The PDK used here is ASAP7 with modified .lib files: the timing, capacitance and power values were changed, while the .lef, .gds and wire RC files are unchanged. All results below are for the modified .lib, and differ from what the original PDK gives.

[src/rtl/psram_burst_ctrl_param.sv]
// psram_burst_ctrl_param
// Runs one logical read or write burst against a synchronous burst PSRAM.
// A request (start address, direction, word count) becomes one or more
// physical bursts. The controller closes a burst and re-addresses whenever
// CE# would otherwise stay low longer than CEM_MAX cycles.
//
// Ports
//   clk_i, rst_i          system clock; asynchronous active-low reset
//   start_i/we_i/adr_i/len_i
//                         request, sampled in IDLE (len_i=0 -> 2^LW words)
//   wr_dat_i, wr_rdy_o    write stream; a word is taken in each cycle that
//                         wr_rdy_o is high
//   rd_dat_o, rd_vld_o    read stream, one pulse per word, no backpressure
//   busy_o, done_o        request in progress / one-cycle completion pulse
//   psram_*               PSRAM pad side (clock, address, data, strobes)
module psram_burst_ctrl_param #(
    parameter int DW      = 16,
    parameter int AW      = 23,
    parameter int LW      = 8,
    parameter int LATENCY = 3,   // >= 1
    parameter int CEM_MAX = 32   // >= LATENCY+2
) (
    input  logic          clk_i,
    input  logic          rst_i,
    input  logic          start_i,
    input  logic          we_i,
    input  logic [AW-1:0] adr_i,
    input  logic [LW-1:0] len_i,
    input  logic [DW-1:0] wr_dat_i,
    output logic          wr_rdy_o,
    output logic [DW-1:0] rd_dat_o,
    output logic          rd_vld_o,
    output logic          busy_o,
    output logic          done_o,
    output logic          psram_clk,
    output logic [AW-1:0] psram_adr,
    output logic [DW-1:0] psram_dat_o,
    input  logic [DW-1:0] psram_dat_i,
    output logic          psram_data_oe,
    output logic          psram_we_n,
    output logic          psram_ce_n,
    output logic          psram_adv_n,
    output logic          psram_oe_n
);

    localparam int CW = $clog2(CEM_MAX + 1);

    localparam logic [2:0] S_IDLE  = 3'd0;
    localparam logic [2:0] S_ADDR  = 3'd1;
    localparam logic [2:0] S_LAT   = 3'd2;
    localparam logic [2:0] S_XFER  = 3'd3;
    localparam logic [2:0] S_RECOV = 3'd4;

    logic [2:0]    r_state;
    logic [2:0]    w_nxt;
    logic          r_we;
    logic [AW-1:0] r_adr;
    logic [LW:0]   r_rem;     // one extra bit so len_i=0 can hold 2^LW
    logic [CW-1:0] r_cem;     // cycles CE# has been low in this segment
    logic          r_clk_en;
    logic          r_busy;
    logic          r_done;
    logic          r_rd_vld;
    logic [DW-1:0] r_rd_dat;
    logic [DW-1:0] r_pdat;

    logic w_addr, w_lat, w_xfer;
    logic w_last_word, w_seg_end, w_lat_last, w_wr_rdy;

    assign w_addr = (r_state == S_ADDR);
    assign w_lat  = (r_state == S_LAT);
    assign w_xfer = (r_state == S_XFER);

    // r_cem is 1 in ADDR, so the last LAT cycle sits at LATENCY+1 and the
    // segment may transfer until the counter reaches CEM_MAX.
    assign w_lat_last  = w_lat  && (r_cem == CW'(LATENCY + 1));
    assign w_last_word = w_xfer && (r_rem == (LW+1)'(1));
    assign w_seg_end   = w_xfer && (r_cem == CW'(CEM_MAX));

    // Prefetch the first word in the last LAT cycle, then one word per XFER
    // cycle except the last of the segment (its word was taken a cycle ago).
    assign w_wr_rdy = r_we && (w_lat_last || (w_xfer && !w_last_word && !w_seg_end));

    always_comb begin
        w_nxt = r_state;
        case (r_state)
            S_IDLE:  if (start_i) w_nxt = S_ADDR;
            S_ADDR:  w_nxt = S_LAT;
            S_LAT:   if (w_lat_last) w_nxt = S_XFER;
            S_XFER: begin
                if (w_last_word)    w_nxt = S_IDLE;
                else if (w_seg_end) w_nxt = S_RECOV;
            end
            S_RECOV: w_nxt = S_ADDR;
            default: w_nxt = S_IDLE;
        endcase
    end

    always_ff @(posedge clk_i or negedge rst_i) begin
        if (!rst_i) begin
            r_state  <= S_IDLE;
            r_we     <= 1'b0;
            r_adr    <= '0;
            r_rem    <= '0;
            r_cem    <= '0;
            r_clk_en <= 1'b0;
            r_busy   <= 1'b0;
            r_done   <= 1'b0;
            r_rd_vld <= 1'b0;
            r_rd_dat <= '0;
            r_pdat   <= '0;
        end else begin
            r_state  <= w_nxt;
            r_clk_en <= (w_nxt == S_ADDR) || (w_nxt == S_LAT) || (w_nxt == S_XFER);
            r_done   <= w_last_word;
            r_rd_vld <= w_xfer && !r_we;
            if (w_xfer && !r_we) r_rd_dat <= psram_dat_i;
            if (w_wr_rdy)        r_pdat   <= wr_dat_i;

            if (w_nxt == S_ADDR)           r_cem <= CW'(1);
            else if (w_addr || w_lat || w_xfer) r_cem <= r_cem + CW'(1);

            case (r_state)
                S_IDLE: begin
                    if (start_i) begin
                        r_we   <= we_i;
                        r_adr  <= adr_i;
                        r_rem  <= (len_i == '0) ? {1'b1, {LW{1'b0}}} : {1'b0, len_i};
                        r_busy <= 1'b1;
                    end
                end
                S_XFER: begin
                    // Address wraps naturally at 2^AW.
                    r_adr <= r_adr + AW'(1);
                    r_rem <= r_rem - (LW+1)'(1);
                    if (w_last_word) r_busy <= 1'b0;
                end
                default: ;
            endcase
        end
    end

    assign wr_rdy_o      = w_wr_rdy;
    assign rd_dat_o      = r_rd_dat;
    assign rd_vld_o      = r_rd_vld;
    assign busy_o        = r_busy;
    assign done_o        = r_done;
    assign psram_clk     = r_clk_en & ~clk_i;
    assign psram_adr     = r_adr;
    assign psram_dat_o   = r_pdat;
    assign psram_data_oe = w_xfer && r_we;
    assign psram_ce_n    = !(w_addr || w_lat || w_xfer);
    assign psram_adv_n   = !w_addr;
    assign psram_we_n    = !(w_addr && r_we);
    assign psram_oe_n    = !((w_lat || w_xfer) && !r_we);

endmodule

[config.mk]
export PLATFORM = asap7
export DESIGN_NAME = psram_burst_ctrl_param
export DESIGN_NICKNAME = d
export VERILOG_FILES = /design/src/rtl/psram_burst_ctrl_param.sv
export SDC_FILE = /design/constraint.sdc
export NUM_CORES = 1
export LEC_CHECK = 0
export BUFFER_PORTS_ARGS = -buffer_cell BUFx2_ASAP7_75t_R
export CAP_MARGIN = 25
export CORE_MARGIN = 2
export CORE_UTILIZATION = 58
export CORNER = TC
export CTS_BUF_LIST = BUFx16f_ASAP7_75t_R
export CTS_CLUSTER_SIZE = 30
export DETAILED_ROUTE_END_ITERATION = 10
export PLACE_DENSITY_LB_ADDON = 0.3
export SKIP_CTS_REPAIR_TIMING = 1
export SYNTH_ARGS = -nofsm -noshare
export SYNTH_HDL_FRONTEND = slang
export SYNTH_SLANG_ARGS = --single-unit
export TC_NLDM_LIB_FILES = /design/modified/asap7sc7p5t_AO_RVT_TT_nldm_211120.lib /design/modified/asap7sc7p5t_INVBUF_RVT_TT_nldm_220122.lib /design/modified/asap7sc7p5t_OA_RVT_TT_nldm_211120.lib /design/modified/asap7sc7p5t_SIMPLE_RVT_TT_nldm_211120.lib /design/modified/asap7sc7p5t_SEQ_RVT_TT_nldm_220123.lib
[constraint.sdc]
# times in ps, capacitances in fF
create_clock -name clk_i -period 820 [get_ports clk_i]
set_clock_uncertainty 5 [all_clocks]
set_input_delay 246 -clock clk_i [delete_from_list [all_inputs] [get_ports clk_i]]
set_output_delay 246 -clock clk_i [all_outputs]
set_load 1 [all_outputs]
[asap7_excerpts/config.mk]
# Some lines of asap7/config.mk
# A value set with ?= is a default, which the design's own settings replace.
export DONT_USE_CELLS          = *x1p*_ASAP7* *xp*_ASAP7*
export DONT_USE_CELLS          += SDF* ICG*
export IO_PLACER_H             ?= M4
export IO_PLACER_V             ?= M5
export PLACE_DENSITY ?= 0.60
export MIN_ROUTING_LAYER       ?= M2
export MIN_CLK_ROUTING_LAYER   ?= M4
export MAX_ROUTING_LAYER       ?= M7
[asap7_excerpts/tech.lef]
# Some lines of asap7/lef/asap7_tech_1x_201209.lef
LAYER M2
  TYPE ROUTING ;
  DIRECTION HORIZONTAL ;
  WIDTH 0.018 ;
  PITCH 0.045 0.036 ;
END M2
LAYER M3
  TYPE ROUTING ;
  DIRECTION VERTICAL ;
  PITCH 0.036 ;
  WIDTH 0.018 ;
END M3
LAYER M4
  TYPE ROUTING ;
  DIRECTION HORIZONTAL ;
  PITCH 0.048 ;
  WIDTH 0.024 ;
END M4
LAYER M5
  TYPE ROUTING ;
  DIRECTION VERTICAL ;
  PITCH 0.048 ;
  WIDTH 0.024 ;
END M5
LAYER M6
  TYPE ROUTING ;
  DIRECTION HORIZONTAL ;
  PITCH 0.064 ;
  WIDTH 0.032 ;
END M6
LAYER M7
  TYPE ROUTING ;
  DIRECTION VERTICAL ;
  PITCH 0.064 ;
  WIDTH 0.032 ;
  TYPE ROUTING ;
  DIRECTION VERTICAL ;
END M7
# Some lines of asap7/lef/asap7sc7p5t_28_R_1x_220121a.lef
SITE asap7sc7p5t
  CLASS CORE ;
  SIZE 0.054 BY 0.270 ;
END asap7sc7p5t
[asap7_excerpts/setRC.tcl]
# Some lines of asap7/setRC.tcl
# kohm/um and fF/um, for estimates until the routed wires are extracted.
set_layer_rc -layer M2 -resistance 4.62311E-02 -capacitance 1.84542E-01
set_layer_rc -layer M3 -resistance 3.63251E-02 -capacitance 1.53955E-01
set_layer_rc -layer M4 -resistance 2.03083E-02 -capacitance 1.89434E-01
set_layer_rc -layer M5 -resistance 1.93005E-02 -capacitance 1.71593E-01
set_layer_rc -layer M6 -resistance 1.18619E-02 -capacitance 1.76146E-01
set_layer_rc -layer M7 -resistance 1.25311E-02 -capacitance 1.47030E-01
set_wire_rc -signal -resistance 3.23151E-02 -capacitance 1.73323E-01
set_wire_rc -clock -resistance 5.13971E-02 -capacitance 1.44549E-01
[asap7_excerpts/modified/cells.lib]
/* modified .lib (not the original values) */
/* Excerpt of the modified library that the flow read. It holds, for a selection of cell families,
   the type with the most instances after synthesis of run 1. The tables are samples, cut to their
   first index points. All files have the units and conditions of the first. Everything else is left
   out. */
/* /design/modified/asap7sc7p5t_AO_RVT_TT_nldm_211120.lib (modified) */
library (asap7sc7p5t_AO_RVT_TT_nldm_211120) {
  delay_model : table_lookup;
  capacitive_load_unit (1,ff);
  leakage_power_unit : "1pW";
  time_unit : "1ps";
  voltage_unit : "1V";
  input_threshold_pct_fall : 50;
  input_threshold_pct_rise : 50;
  nom_voltage : 0.7;
  output_threshold_pct_fall : 50;
  output_threshold_pct_rise : 50;
  slew_lower_threshold_pct_fall : 10;
  slew_lower_threshold_pct_rise : 10;
  slew_upper_threshold_pct_fall : 90;
  slew_upper_threshold_pct_rise : 90;
  lu_table_template (delay_template_7x7_x1) {
    variable_1 : input_net_transition;
    variable_2 : total_output_net_capacitance;
  }
  power_lut_template (power_template_7x7_x1) {
    variable_1 : input_transition_time;
    variable_2 : total_output_net_capacitance;
  }
  cell (AO21x1_ASAP7_75t_R) {
    area : 0.08748;
    leakage_power () {
      value : 75.2265;
    }
    pin (Y) {
      direction : output;
      function : "(A1 * A2) + (B)";
      timing () {
        related_pin : "A1";
        timing_sense : positive_unate;
        timing_type : combinational;
        cell_rise (delay_template_7x7_x1) {
          index_1 ("5, 10");
          index_2 ("0.72, 1.44");
          values ( \
            "15.9871, 19.1249", \
            "17.0494, 20.1857" \
          );
        }
      }
      internal_power () {
        related_pin : "B";
        when : "(!A1 * !A2)";
        rise_power (power_template_7x7_x1) {
          index_1 ("5, 10, 20");
          index_2 ("0.72, 1.44");
          values ( \
            "0.173844, 0.180817", \
            "0.166689, 0.173268", \
            "0.159678, 0.165223" \
          );
        }
      }
    }
    pin (A1) {
      direction : input;
      capacitance : 0.706152;
    }
    pin (A2) {
      direction : input;
      capacitance : 0.723925;
    }
    pin (B) {
      direction : input;
      capacitance : 0.724836;
    }
  }
}
/* /design/modified/asap7sc7p5t_INVBUF_RVT_TT_nldm_220122.lib (modified) */
library (asap7sc7p5t_INVBUF_RVT_TT_nldm_211120) {
  lu_table_template (delay_template_7x7_x1) {
    variable_1 : input_net_transition;
    variable_2 : total_output_net_capacitance;
  }
  power_lut_template (power_template_7x7_x1) {
    variable_1 : input_transition_time;
    variable_2 : total_output_net_capacitance;
  }
  cell (BUFx2_ASAP7_75t_R) {
    area : 0.0729;
    leakage_power () {
      value : 92.7697;
    }
    pin (Y) {
      direction : output;
      function : "A";
      timing () {
        related_pin : "A";
        timing_sense : positive_unate;
        timing_type : combinational;
        cell_rise (delay_template_7x7_x1) {
          index_1 ("5, 10");
          index_2 ("1.44, 2.88");
          values ( \
            "18.6816, 22.3392", \
            "20.6426, 24.2234" \
          );
        }
      }
    }
    pin (A) {
      direction : input;
      capacitance : 0.539622;
    }
  }
  cell (INVx1_ASAP7_75t_R) {
    area : 0.04374;
    leakage_power () {
      value : 36.3227;
    }
    pin (Y) {
      direction : output;
      function : "!A";
      timing () {
        related_pin : "A";
        timing_sense : negative_unate;
        timing_type : combinational;
        cell_rise (delay_template_7x7_x1) {
          index_1 ("5, 10, 20");
          index_2 ("0.72, 1.44, 2.88");
          values ( \
            "5.11129, 7.28253, 11.5259", \
            "6.43753, 8.59577, 12.8115", \
            "8.57897, 11.2988, 15.6618" \
          );
        }
      }
      internal_power () {
        related_pin : "A";
        rise_power (power_template_7x7_x1) {
          index_1 ("5, 10");
          index_2 ("0.72, 1.44");
          values ( \
            "0.15197, 0.155946", \
            "0.145296, 0.149047" \
          );
        }
      }
    }
    pin (A) {
      direction : input;
      capacitance : 0.793508;
    }
  }
}
/* /design/modified/asap7sc7p5t_OA_RVT_TT_nldm_211120.lib (modified) */
library (asap7sc7p5t_OA_RVT_TT_nldm_211120) {
  lu_table_template (delay_template_7x7_x1) {
    variable_1 : input_net_transition;
    variable_2 : total_output_net_capacitance;
  }
  cell (OA21x2_ASAP7_75t_R) {
    area : 0.10206;
    leakage_power () {
      value : 117.363;
    }
    pin (Y) {
      direction : output;
      function : "(A1 * B) + (A2 * B)";
      timing () {
        related_pin : "A1";
        timing_sense : positive_unate;
        timing_type : combinational;
        cell_rise (delay_template_7x7_x1) {
          index_1 ("5, 10");
          index_2 ("1.44, 2.88, 5.76");
          values ( \
            "13.6727, 16.0633, 20.2125", \
            "14.6585, 17.0475, 21.1916" \
          );
        }
      }
    }
    pin (A1) {
      direction : input;
      capacitance : 0.64898;
    }
    pin (A2) {
      direction : input;
      capacitance : 0.684322;
    }
    pin (B) {
      direction : input;
      capacitance : 0.670005;
    }
  }
}
/* /design/modified/asap7sc7p5t_SIMPLE_RVT_TT_nldm_211120.lib (modified) */
library (asap7sc7p5t_SIMPLE_RVT_TT_nldm_211120) {
  lu_table_template (delay_template_7x7_x1) {
    variable_1 : input_net_transition;
    variable_2 : total_output_net_capacitance;
  }
  cell (AND2x2_ASAP7_75t_R) {
    area : 0.08748;
    leakage_power () {
      value : 97.3609;
    }
    pin (Y) {
      direction : output;
      function : "(A * B)";
      timing () {
        related_pin : "A";
        timing_sense : positive_unate;
        timing_type : combinational;
        cell_rise (delay_template_7x7_x1) {
          index_1 ("5, 10, 20");
          index_2 ("1.44, 2.88, 5.76");
          values ( \
            "18.6405, 22.0778, 28.0498", \
            "19.8025, 23.2294, 29.2244", \
            "22.017, 25.4381, 31.4177" \
          );
        }
      }
    }
    pin (A) {
      direction : input;
      capacitance : 0.628324;
    }
    pin (B) {
      direction : input;
      capacitance : 0.684219;
    }
  }
  cell (NAND2x1_ASAP7_75t_R) {
    area : 0.08748;
    leakage_power () {
      value : 49.2672;
    }
    pin (Y) {
      direction : output;
      function : "(!A) + (!B)";
      timing () {
        related_pin : "A";
        timing_sense : negative_unate;
        timing_type : combinational;
        cell_rise (delay_template_7x7_x1) {
          index_1 ("5, 10");
          index_2 ("0.72, 1.44");
          values ( \
            "10.5846, 13.6081", \
            "12.3343, 15.4571" \
          );
        }
      }
    }
    pin (A) {
      direction : input;
      capacitance : 1.0595;
    }
    pin (B) {
      direction : input;
      capacitance : 1.05965;
    }
  }
  cell (NOR2x1_ASAP7_75t_R) {
    area : 0.08748;
    leakage_power () {
      value : 41.852;
    }
    pin (Y) {
      direction : output;
      function : "(!A * !B)";
      timing () {
        related_pin : "A";
        timing_sense : negative_unate;
        timing_type : combinational;
        cell_rise (delay_template_7x7_x1) {
          index_1 ("5, 10, 20");
          index_2 ("0.72, 1.44, 2.88");
          values ( \
            "9.11622, 11.872, 17.301", \
            "10.5931, 13.3707, 18.8279", \
            "12.938, 16.0287, 21.5152" \
          );
        }
      }
    }
    pin (A) {
      direction : input;
      capacitance : 1.39189;
    }
    pin (B) {
      direction : input;
      capacitance : 1.41388;
    }
  }
  cell (OR3x1_ASAP7_75t_R) {
    area : 0.08748;
    leakage_power () {
      value : 75.0777;
    }
    pin (Y) {
      direction : output;
      function : "(A) + (B) + (C)";
      timing () {
        related_pin : "A";
        timing_sense : positive_unate;
        timing_type : combinational;
        cell_rise (delay_template_7x7_x1) {
          index_1 ("5, 10");
          index_2 ("0.72, 1.44, 2.88");
          values ( \
            "7.84977, 9.65535, 13.0866", \
            "8.83844, 10.6406, 14.0773" \
          );
        }
      }
    }
    pin (A) {
      direction : input;
      capacitance : 0.851773;
    }
    pin (B) {
      direction : input;
      capacitance : 0.796409;
    }
    pin (C) {
      direction : input;
      capacitance : 0.796821;
    }
  }
  cell (TIEHIx1_ASAP7_75t_R) {
    area : 0.04374;
    leakage_power () {
      value : 0.622551;
    }
    pin (H) {
      direction : output;
      function : "1";
    }
  }
  cell (XOR2x2_ASAP7_75t_R) {
    area : 0.16038;
    leakage_power () {
      value : 141.184;
    }
    pin (Y) {
      direction : output;
      function : "(A * !B) + (!A * B)";
      timing () {
        related_pin : "A";
        timing_sense : positive_unate;
        timing_type : combinational;
        when : "!B";
        cell_rise (delay_template_7x7_x1) {
          index_1 ("5, 10");
          index_2 ("1.44, 2.88, 5.76");
          values ( \
            "14.5583, 17.0273, 21.2588", \
            "15.3207, 17.788, 22.0195" \
          );
        }
      }
    }
    pin (A) {
      direction : input;
      capacitance : 1.08659;
    }
    pin (B) {
      direction : input;
      capacitance : 1.147;
    }
  }
}
/* /design/modified/asap7sc7p5t_SEQ_RVT_TT_nldm_220123.lib (modified) */
library (asap7sc7p5t_SEQ_RVT_TT_nldm_220123) {
  lu_table_template (delay_template_7x7) {
    variable_1 : input_net_transition;
    variable_2 : total_output_net_capacitance;
  }
  power_lut_template (passive_power_template_7x1) {
    variable_1 : input_transition_time;
  }
  cell (DFFASRHQNx1_ASAP7_75t_R) {
    area : 0.37908;
    leakage_power () {
      value : 112.536;
    }
    pin (QN) {
      direction : output;
      function : "IQN";
      timing () {
        related_pin : "CLK";
        timing_sense : non_unate;
        timing_type : rising_edge;
        cell_rise (delay_template_7x7) {
          index_1 ("5, 10");
          index_2 ("0.72, 1.44, 2.88");
          values ( \
            "33.8488, 37.2719, 42.9011", \
            "34.9871, 38.4091, 44.0421" \
          );
        }
      }
    }
    pin (CLK) {
      direction : input;
      capacitance : 0.592511;
      internal_power () {
        when : "(!D * !RESETN * !SETN * !QN)";
        rise_power (passive_power_template_7x1) {
          index_1 ("5, 10, 20");
          values ( \
            "0.267014, 0.264108, 0.259228" \
          );
        }
      }
    }
    pin (D) {
      direction : input;
      capacitance : 0.718949;
    }
    pin (RESETN) {
      direction : input;
      capacitance : 0.946931;
    }
    pin (SETN) {
      direction : input;
      capacitance : 1.3817;
    }
    ff (IQN,IQNN) {
      clear : "!SETN";
      clocked_on : "CLK";
      next_state : "!D";
      preset : "!RESETN";
    }
  }
}
The following results are with the modified .lib, not the original.
; Cells and area after synthesis of run 1, for the excerpt's cell types
[synth_cells_by_type]
columns = cell, n, total_area_um2
row1 = INVx1, 84, 3.674
row2 = DFFASRHQNx1, 78, 29.568
row3 = AO21x1, 58, 5.074
row4 = NOR2x1, 32, 2.799
row5 = OA21x2, 26, 2.654
row6 = OR3x1, 13, 1.137
row7 = BUFx2, 13, 0.948
row8 = AND2x2, 12, 1.050
row9 = NAND2x1, 8, 0.700
row10 = XOR2x2, 1, 0.160
row11 = TIEHIx1, 1, 0.044
row12 = types not in the excerpt (28), 112, 13.516
row13 = total, 438, 61.323

The following results are with the modified .lib, not the original.
==> flow_summary.ini, run 1 <==
[yosys]
synthesis.instances = 438
ys_seq_area_share_pct = 48.2
synth_top_area_share_pct = 48.2
synth_area_per_cell_um2 = 0.140
async_flop_share_pct = 100
synth.largest_area_cell = DFFASRHQNx1
synth_cell_types = 39
synth-main-ff-cell = DFFASRHQNx1
synth.ff_latch_count = 78
yosysWarnings = 1
synthTopCellsByArea = DFFASRHQNx1, AO21x1, INVx1
syn_area_um2 = 61.3

[layout]
layout_common_cells = BUFx2, INVx1, DFFASRHQNx1, TIEHIx1, AO21x1
fin_nets = 708
seqCellArea_um2 = 29.6
num-fill-cells = 526
multi_input_area_um2 = 26.1
final_layout_size_suffix_gt1_share_pct = 34.4
insertedDiodeCount = 0
final_common_cell = BUFx2
area_delta_synth_final_pct = 29.5

[power_and_ir_drop]
p_switching_uw = 69.7
power.total_uw = 314
p_clk_share_pct = 69.7
p_sw_share_pct = 22.2
seqPwrFrac_pct = 24.5
combPwrFrac_pct = 5.8
p_per_area_mw_per_mm2 = 3960
p_int_uw = 244
peakVddDrop_mv = 1.95
p_leak_uw = 0.0421

[setup_path]
cp_data_required_time_ps = 569
rr_startpoint = r_state[2]
reg2reg_depth = 5
start_kind = clock port
crit_path_end = psram_clk
critPathLaunch = clk_i
reg2reg_to = r_rem[3]
max_stage_delay_ps = 23
crit_fanout = 2
cp.arrival_ps = 484
crit_chain = BUFx16f > BUFx16f > NOR2x1 > BUFx2
critPathTopFamily = buffers and inverters
criticalPathCategory = clock port to output pin
worst-path-stages = 4
crit_slowest_cell = BUFx2
critical_path_buf_inv_count = 3
end_kind = output pin
cpMostUsedCell = BUFx16f
r2r_setup_slack_ps = 438

[sta]
rsz0062_at_grt = false
finalSetupViolCount = 0
drv_slew = 0
slew_headroom_pct = 17.8
worst_pin_slew_ps = 263
tns_ps = 0
whs_ps = 34.0
hold_violations = 0

[global_routing]
grt_pass1_vias = 4633
grt_usage_pct = 8.88
overflow = 0
grt_max_degree = 49
grt_pass1_wl_mm = 2.37
grt.busiest_layer = M2
m2_usage_pct = 19.3
grt_util_m3_pct = 16.2
gr-usage-m4_pct = 4.32

[floorplanning]
row_count = 37
fp.dieH_um = 14.3
num_io_pins = 132
coreArea_um2 = 102
initial_core_util_pct = 60.1
die_area_um2 = 204
die_w_um = 14.3

[drt]
post-route-drc-count = 0
dr.first_iter.drc_count = 125
vias_per_cell = 6.93
wl_per_cell_um = 2.10
firstDrtPassIters = 4
vias = 4991
routed_wl_mm = 1.51
drtAntennaViolNets = 0

[run]
maxCapViolations = 0

[worst_hold_path]
hold_path_class = register to register
holdPathStages = 1

[clocking]
clk_pin_slew_ps = 13
cts_tree = built
clk_latency_ps = 72

[placement]
gp_congestion = 0.574
io_buffers = 131
dp_hpwl_mm = 1.15

[outcome]
status = finished, final reports clean
Yosys cell counts (2+ instances only):
cell type,instances
AOI21x1,5
AND2x2,12
AO21x1,58
AO221x1,12
INVx1,84
NAND2x1,8
NOR3x1,2
NOR2x1,32
OR3x1,13
AND4x1,3
OR2x2,10
AO32x1,18
AND5x2,2
BUFx2,13
BUFx3,5
OAI22x1,2
DFFASRHQNx1,78
OA21x2,26
OA211x2,4
OR4x1,10
AND3x1,7
OR5x1,4
AO21x2,9
OAI21x1,6
metrics by stage:
step	util [%]	worst slack (ps)	instance area (um2)	cells
global route	77.9	82.4	79.4	720
detailed placement	73.2	132	74.7	701
global placement	73.2	132	74.7	701
floorplan	-	150	64.7	515
CTS	77.9	80.7	79.4	720
finish	77.9	84.7	79.4	720
sequential cells by signal, indices dropped and copies added, names as in the netlist, 3 cells and up:
register	count
psram_adr	23
psram_dat_o	16
r_cem	6
r_rem	9
r_state	3
rd_dat_o	16
power groups by stage:
stage / Clock [uW] / Sequential [uW] / Combinational [uW]
floorplan: 2.09 / 78.5 / 5.85
global placement: 4.07 / 78.6 / 17.9
detailed placement: 4.07 / 78.6 / 18.0
CTS: 220 / 77.1 / 18.1
global route: 225 / 77.1 / 19.1
finish: 219 / 77.1 / 18.2
routing by layer:
| layer | part of all wire (%) | wire length (um) | vias up |
|---|---|---|---|
| M5 | 4.9 | 74 | 2 |
| M4 | 14 | 216 | 68 |
| M1 | - | - | 1824 |
| M2 | 34 | 521 | 2655 |
| M7 | 0 | 0 | - |
| M6 | 0 | 0 | 0 |
| M3 | 46 | 701 | 442 |
worst min-delay path by stage:
stage,startpoint,endpoint
4_1_cts,busy_o,busy_o
3_3_place_gp,busy_o,busy_o
5_1_grt,busy_o,busy_o
6_report,busy_o,busy_o
3_5_place_dp,busy_o,busy_o
2_1_floorplan,busy_o,busy_o
logic make-up after synthesis:
group | Yosys count | synth area share (%)
AOI/OAI and AO/OA | 143 | 24.7
xor gates and xnor gates | 1 | 0.262
buffers and inverters | 106 | 9.20
DFF | 78 | 48.2
other | 1 | 0.0713
and+or+nand+nor | 109 | 17.6
final cells by class:
class | count | area share, %
timing repair buffer | 132 | 12.2
sequential | 78 | 37.2
clock inverter | 5 | 0.330
clock buffer | 15 | 5.75
inverter | 85 | 4.70
tap | 74 | 2.72
tie | 78 | 4.30
multi-input combinational | 253 | 32.8
Power figures use the tool's default switching activity.
==> inputs of run 2 (changes only) <==
ABC_AREA = 1   (was not set)
The following results are with the modified .lib, not the original.
==> run 2 against run 1 <==
Register-to-register slack got worse by 34 ps; combinational power rose by 42%; final cell count rose by 13%; setup slack improved by 2.0 ps; synthesized area rose by 12%; clock power barely moved; sequential power rose by 14%; critical path depth did not move; hold slack got worse by 1.1 ps.
==> flow_summary.ini, run 2 <==
[layout]
area_delta_synth_final_pct = 25.5
stdcell_count = 816
final_common_cell = INVx1
seqCellArea_um2 = 29.6
layout_common_cells = INVx1, BUFx2, DFFASRHQNx1, TIEHIx1, OAI21x1
finalCoreUtilization_pct = 75.7
largest_reg_flops = 23
final_layout_size_suffix_gt1_share_pct = 25.9
fin_nets = 801
insertedDiodeCount = 0
num-fill-cells = 604
multi_input_area_um2 = 29.6

[setup_path]
rr_startpoint = r_state[2]
max_stage_delay_ps = 21
start_kind = clock port
cp_data_required_time_ps = 569
cp.arrival_ps = 482
critical_path_buf_inv_count = 3
reg2reg_depth = 5
r2r_setup_slack_ps = 404
worst-path-stages = 4
crit_slowest_cell = BUFx2
crit_fanout = 2
cpMostUsedCell = BUFx16f
end_kind = output pin
crit_path_end = psram_clk
crit_chain = BUFx16f > BUFx16f > NOR2x1 > BUFx2
criticalPathCategory = clock port to output pin
reg2reg_to = rd_dat_o[7]
critPathTopFamily = buffers and inverters
critPathLaunch = clk_i

[run]
maxCapViolations = 0

[floorplanning]
die_area_um2 = 221
coreArea_um2 = 114
initial_core_util_pct = 60.3
die_w_um = 14.9
fp.dieH_um = 14.9
row_count = 39
num_io_pins = 132

[yosys]
synth_top_area_share_pct = 43.1
syn_area_um2 = 68.6
synthTopCellsByArea = DFFASRHQNx1, OAI21x1, INVx1
synth.ff_latch_count = 78
async_flop_share_pct = 100
ys_seq_area_share_pct = 43.1
synth_compound_area_share_pct = 23.2
synthSimpleGateAreaFrac_pct = 16.9
synth.most_common_cell = INVx1
synth_fa_ha_area_share_pct = 0
synthesis.instances = 539
synth_cell_types = 27
synth_comb_area_leader = compound AO/OA/AOI/OAI gates
synth.largest_area_cell = DFFASRHQNx1
synth-main-ff-cell = DFFASRHQNx1
synth_xor_area_share_pct = 3.04
yosysWarnings = 1
synth_commonest_cells = INVx1, DFFASRHQNx1, OAI21x1
synth_area_per_cell_um2 = 0.127

[placement]
gp_congestion = 0.572
io_buffers = 131
dp.cells = 798
dp_hpwl_mm = 1.17

[sta]
drv_slew = 0
finalSetupViolCount = 0
slew_headroom_pct = 39.7
tns_ps = 0
hold_violations = 0
rsz0062_at_grt = false
worst_pin_slew_ps = 193

[power_and_ir_drop]
p_int_uw = 257
p_leak_uw = 0.0466
p_clk_share_pct = 66.0
combPwrFrac_pct = 7.7
p_switching_uw = 76.4
p_sw_share_pct = 22.9
peakVddDrop_mv = 2.26
p_per_area_mw_per_mm2 = 3880
seqPwrFrac_pct = 26.3

[drt]
drtAntennaViolNets = 0
firstDrtPassIters = 4
vias = 5219
routed_wl_mm = 1.53
vias_per_cell = 6.40
dr.first_iter.drc_count = 142
post-route-drc-count = 0
wl_per_cell_um = 1.88

[global_routing]
grt_max_degree = 46
grt_usage_pct = 8.39
overflow = 0
grt_pass1_wl_mm = 2.47
grt_pass1_vias = 4891

[clocking]
clk_latency_ps = 73
cts_tree = built
clk_pin_slew_ps = 14

[worst_hold_path]
hold_path_class = register to register
min_from = busy_o

[outcome]
status = finished, final reports clean
## run 2: through the flow
| stage | hold WS (ps) | cell area (um2) | total power, uW | worst slack [ps] |
|---|---|---|---|---|
| after floorplan | 31.9 | 72.0 | 105 | 150 |
| after global placement | 33.0 | 81.1 | 118 | 132 |
| after detailed placement | 33.4 | 81.3 | 119 | 132 |
| after CTS | 33.1 | 86.1 | 334 | 82.5 |
| after global routing | 33.8 | 86.1 | 340 | 84.3 |
| final | 33.0 | 86.1 | 334 | 86.7 |
## run 2: power by group through the flow
stage / registers (uW) / logic (uW) / clock network (uW)
floorplan: 88.1 / 14.8 / 2.09
global placement: 89.9 / 24.3 / 4.07
detailed placement: 89.4 / 25.6 / 4.07
CTS: 87.7 / 25.7 / 220
global route: 87.7 / 27.1 / 225
finish: 87.7 / 25.8 / 220
## run 2: metal layers
metal / vias to the layer above / global-route usage, % / routed length, um
M4: 76 / 3.68 / 183
M6: 0 / 0 / 0
M1: 2002 / - / -
M2: 2753 / 18.3 / 559
M7: - / 0 / 0
M3: 388 / 15.5 / 707
M5: 0 / 3.82 / 81
## run 2: cells by family (layout without fill, tap and decap cells)
logic type | count (synthesis) | in the layout
other | 1 | 78
DFF | 78 | 78
AOI/OAI and AO/OA | 140 | 140
xor gates and xnor gates | 13 | 13
and+or+nand+nor | 130 | 130
buffers and inverters | 177 | 299
## run 2: how the worst min path moves through the flow
stage | depth (start not counted) | end | slack, ps
finish | 1 | busy_o | 33
global route | 1 | busy_o | 34
CTS | 1 | busy_o | 33
detailed placement | 1 | busy_o | 33
global placement | 1 | busy_o | 33
floorplan | 1 | busy_o | 32
## run 2: area by class of cell
type,instances,area share (%)
clock inverter,4,0.288
tap,78,2.64
tie,78,3.96
multi-input combinational,283,34.4
timing repair buffer,133,11.5
sequential,78,34.3
clock buffer,15,5.30
inverter,147,7.52
==> inputs of run 3 (changes only) <==
BUFFER_PORTS_ARGS = not set   (was -buffer_cell BUFx2_ASAP7_75t_R)
DONT_BUFFER_PORTS = 1   (was not set)
The following results are with the modified .lib, not the original.
==> run 3 against run 2 <==
Combinational power decreased by 45%; via count decreased by 9.7%; register-to-register slack improved by 7 ps; setup slack improved by 19 ps; non-clock buffer count decreased by 131; global-route usage decreased by 0.51 points; sequential share of layout area increased by 4.6 points; clock-buffer cell count decreased by 2; critical endpoint unchanged; largest cell class unchanged.
==> flow_summary.ini, run 3 (synthesized netlist as in run 2, its figures left out) <==
[worst_hold_path]
min_from = busy_o
hold_path_class = register to register
hold_end = busy_o
holdPathStages = 1

[floorplanning]
num_io_pins = 132
initial_core_util_pct = 60.3
fp.dieH_um = 14.9
die_w_um = 14.9
row_count = 39
die_area_um2 = 221
coreArea_um2 = 114

[drt]
vias = 4714
routed_wl_mm = 1.43
firstDrtPassIters = 4
post-route-drc-count = 0
vias_per_cell = 6.89
dr.first_iter.drc_count = 106
wl_per_cell_um = 2.10
drtAntennaViolNets = 0

[placement]
dp_hpwl_mm = 1.08
dp.cells = 666
pre_cts_ws_ps = 150
gp_congestion = 0.541
placed_area_um2 = 71.5
io_buffers = 0

[clocking]
cts_tree = built
clk_latency_ps = 73
clk_pin_slew_ps = 13

[layout]
area_delta_synth_final_pct = 10.8
stdcell_count = 684
insertedDiodeCount = 0
final_common_cell = INVx1
stdcell_area_um2 = 76.0
largest_reg_flops = 23
fin_nets = 669
layout_common_cells = INVx1, DFFASRHQNx1, TIEHIx1, OAI21x1, OR3x1
finalCoreUtilization_pct = 66.8
final_layout_size_suffix_gt1_share_pct = 9.74

[setup_path]
r2r_setup_slack_ps = 411
crit_fanout = 2
cp_data_required_time_ps = 569
reg2reg_to = rd_dat_o[1]
start_kind = clock port
cp.arrival_ps = 464
end_kind = output pin
rr_startpoint = r_state[2]
criticalPathCategory = clock port to output pin
reg2reg_depth = 5

[sta]
hold_violations = 0
tns_ps = 0
drv_slew = 0
slew_headroom_pct = 39.3
setup_ws_ps = 105
worst_pin_slew_ps = 194
rsz0062_at_grt = false
finalSetupViolCount = 0

[power_and_ir_drop]
p_leak_uw = 0.0372
peakVddDrop_mv = 2.73
p_per_area_mw_per_mm2 = 4060

[run]
maxCapViolations = 0

[outcome]
status = finished, final reports clean

[global_routing]
grt_usage_pct = 7.87
grt_max_degree = 79
grt_pass1_vias = 4455
overflow = 0
grt_pass1_wl_mm = 2.29
==> run 3: layer usage <==
layer	GRT usage [%]	up-vias	wire length (um)
M7	0	-	0
M6	0	0	0
M5	3.70	0	89
M4	4.16	71	198
M3	13.9	366	633
M2	17.2	2539	512
M1	-	1738	-
==> run 3: worst max path at each step <==
stage,to,cells past startpoint,startpoint,slack [ps]
after CTS,psram_clk,3,clk_i,102
after detailed placement,psram_clk,1,clk_i,150
after global placement,psram_clk,1,clk_i,150
after global routing,psram_clk,3,clk_i,104
final,psram_clk,3,clk_i,105
after floorplan,psram_clk,1,clk_i,150
==> run 3: final cells by class <==
| class | instances | area (um2) |
|---|---|---|
| well taps | 78 | 2.27 |
| tie cells | 78 | 3.41 |
| inverters | 147 | 6.47 |
| fillers | 591 | 37.7 |
| multi-input cells | 283 | 29.6 |
| repair buffers | 2 | 0.175 |
| flip-flops and latches | 78 | 29.6 |
| clock inverters | 5 | 0.306 |
| clock buffers | 13 | 4.17 |
==> run 3: through the flow <==
stage	power, uW	hold WS [ps]
3_3_place_gp	105	33.2
3_5_place_dp	105	34.1
2_1_floorplan	105	31.9
4_1_cts	310	33.9
5_1_grt	315	34.6
6_report	309	33.8
==> run 3: where the power goes <==
group / leakage (uW) / switching (uW) / internal (uW)
Combinational: 0.0270 / 8.76 / 5.54
Sequential: 0.00551 / 2.47 / 85.0
Clock: 0.00475 / 59.3 / 148
Total: 0.0372 / 70.5 / 238
==> run 3: worst max-delay path, cell delays in order <==
cell	delay (ps)
BUFx16f	20
BUFx16f	20
NOR2x1	12
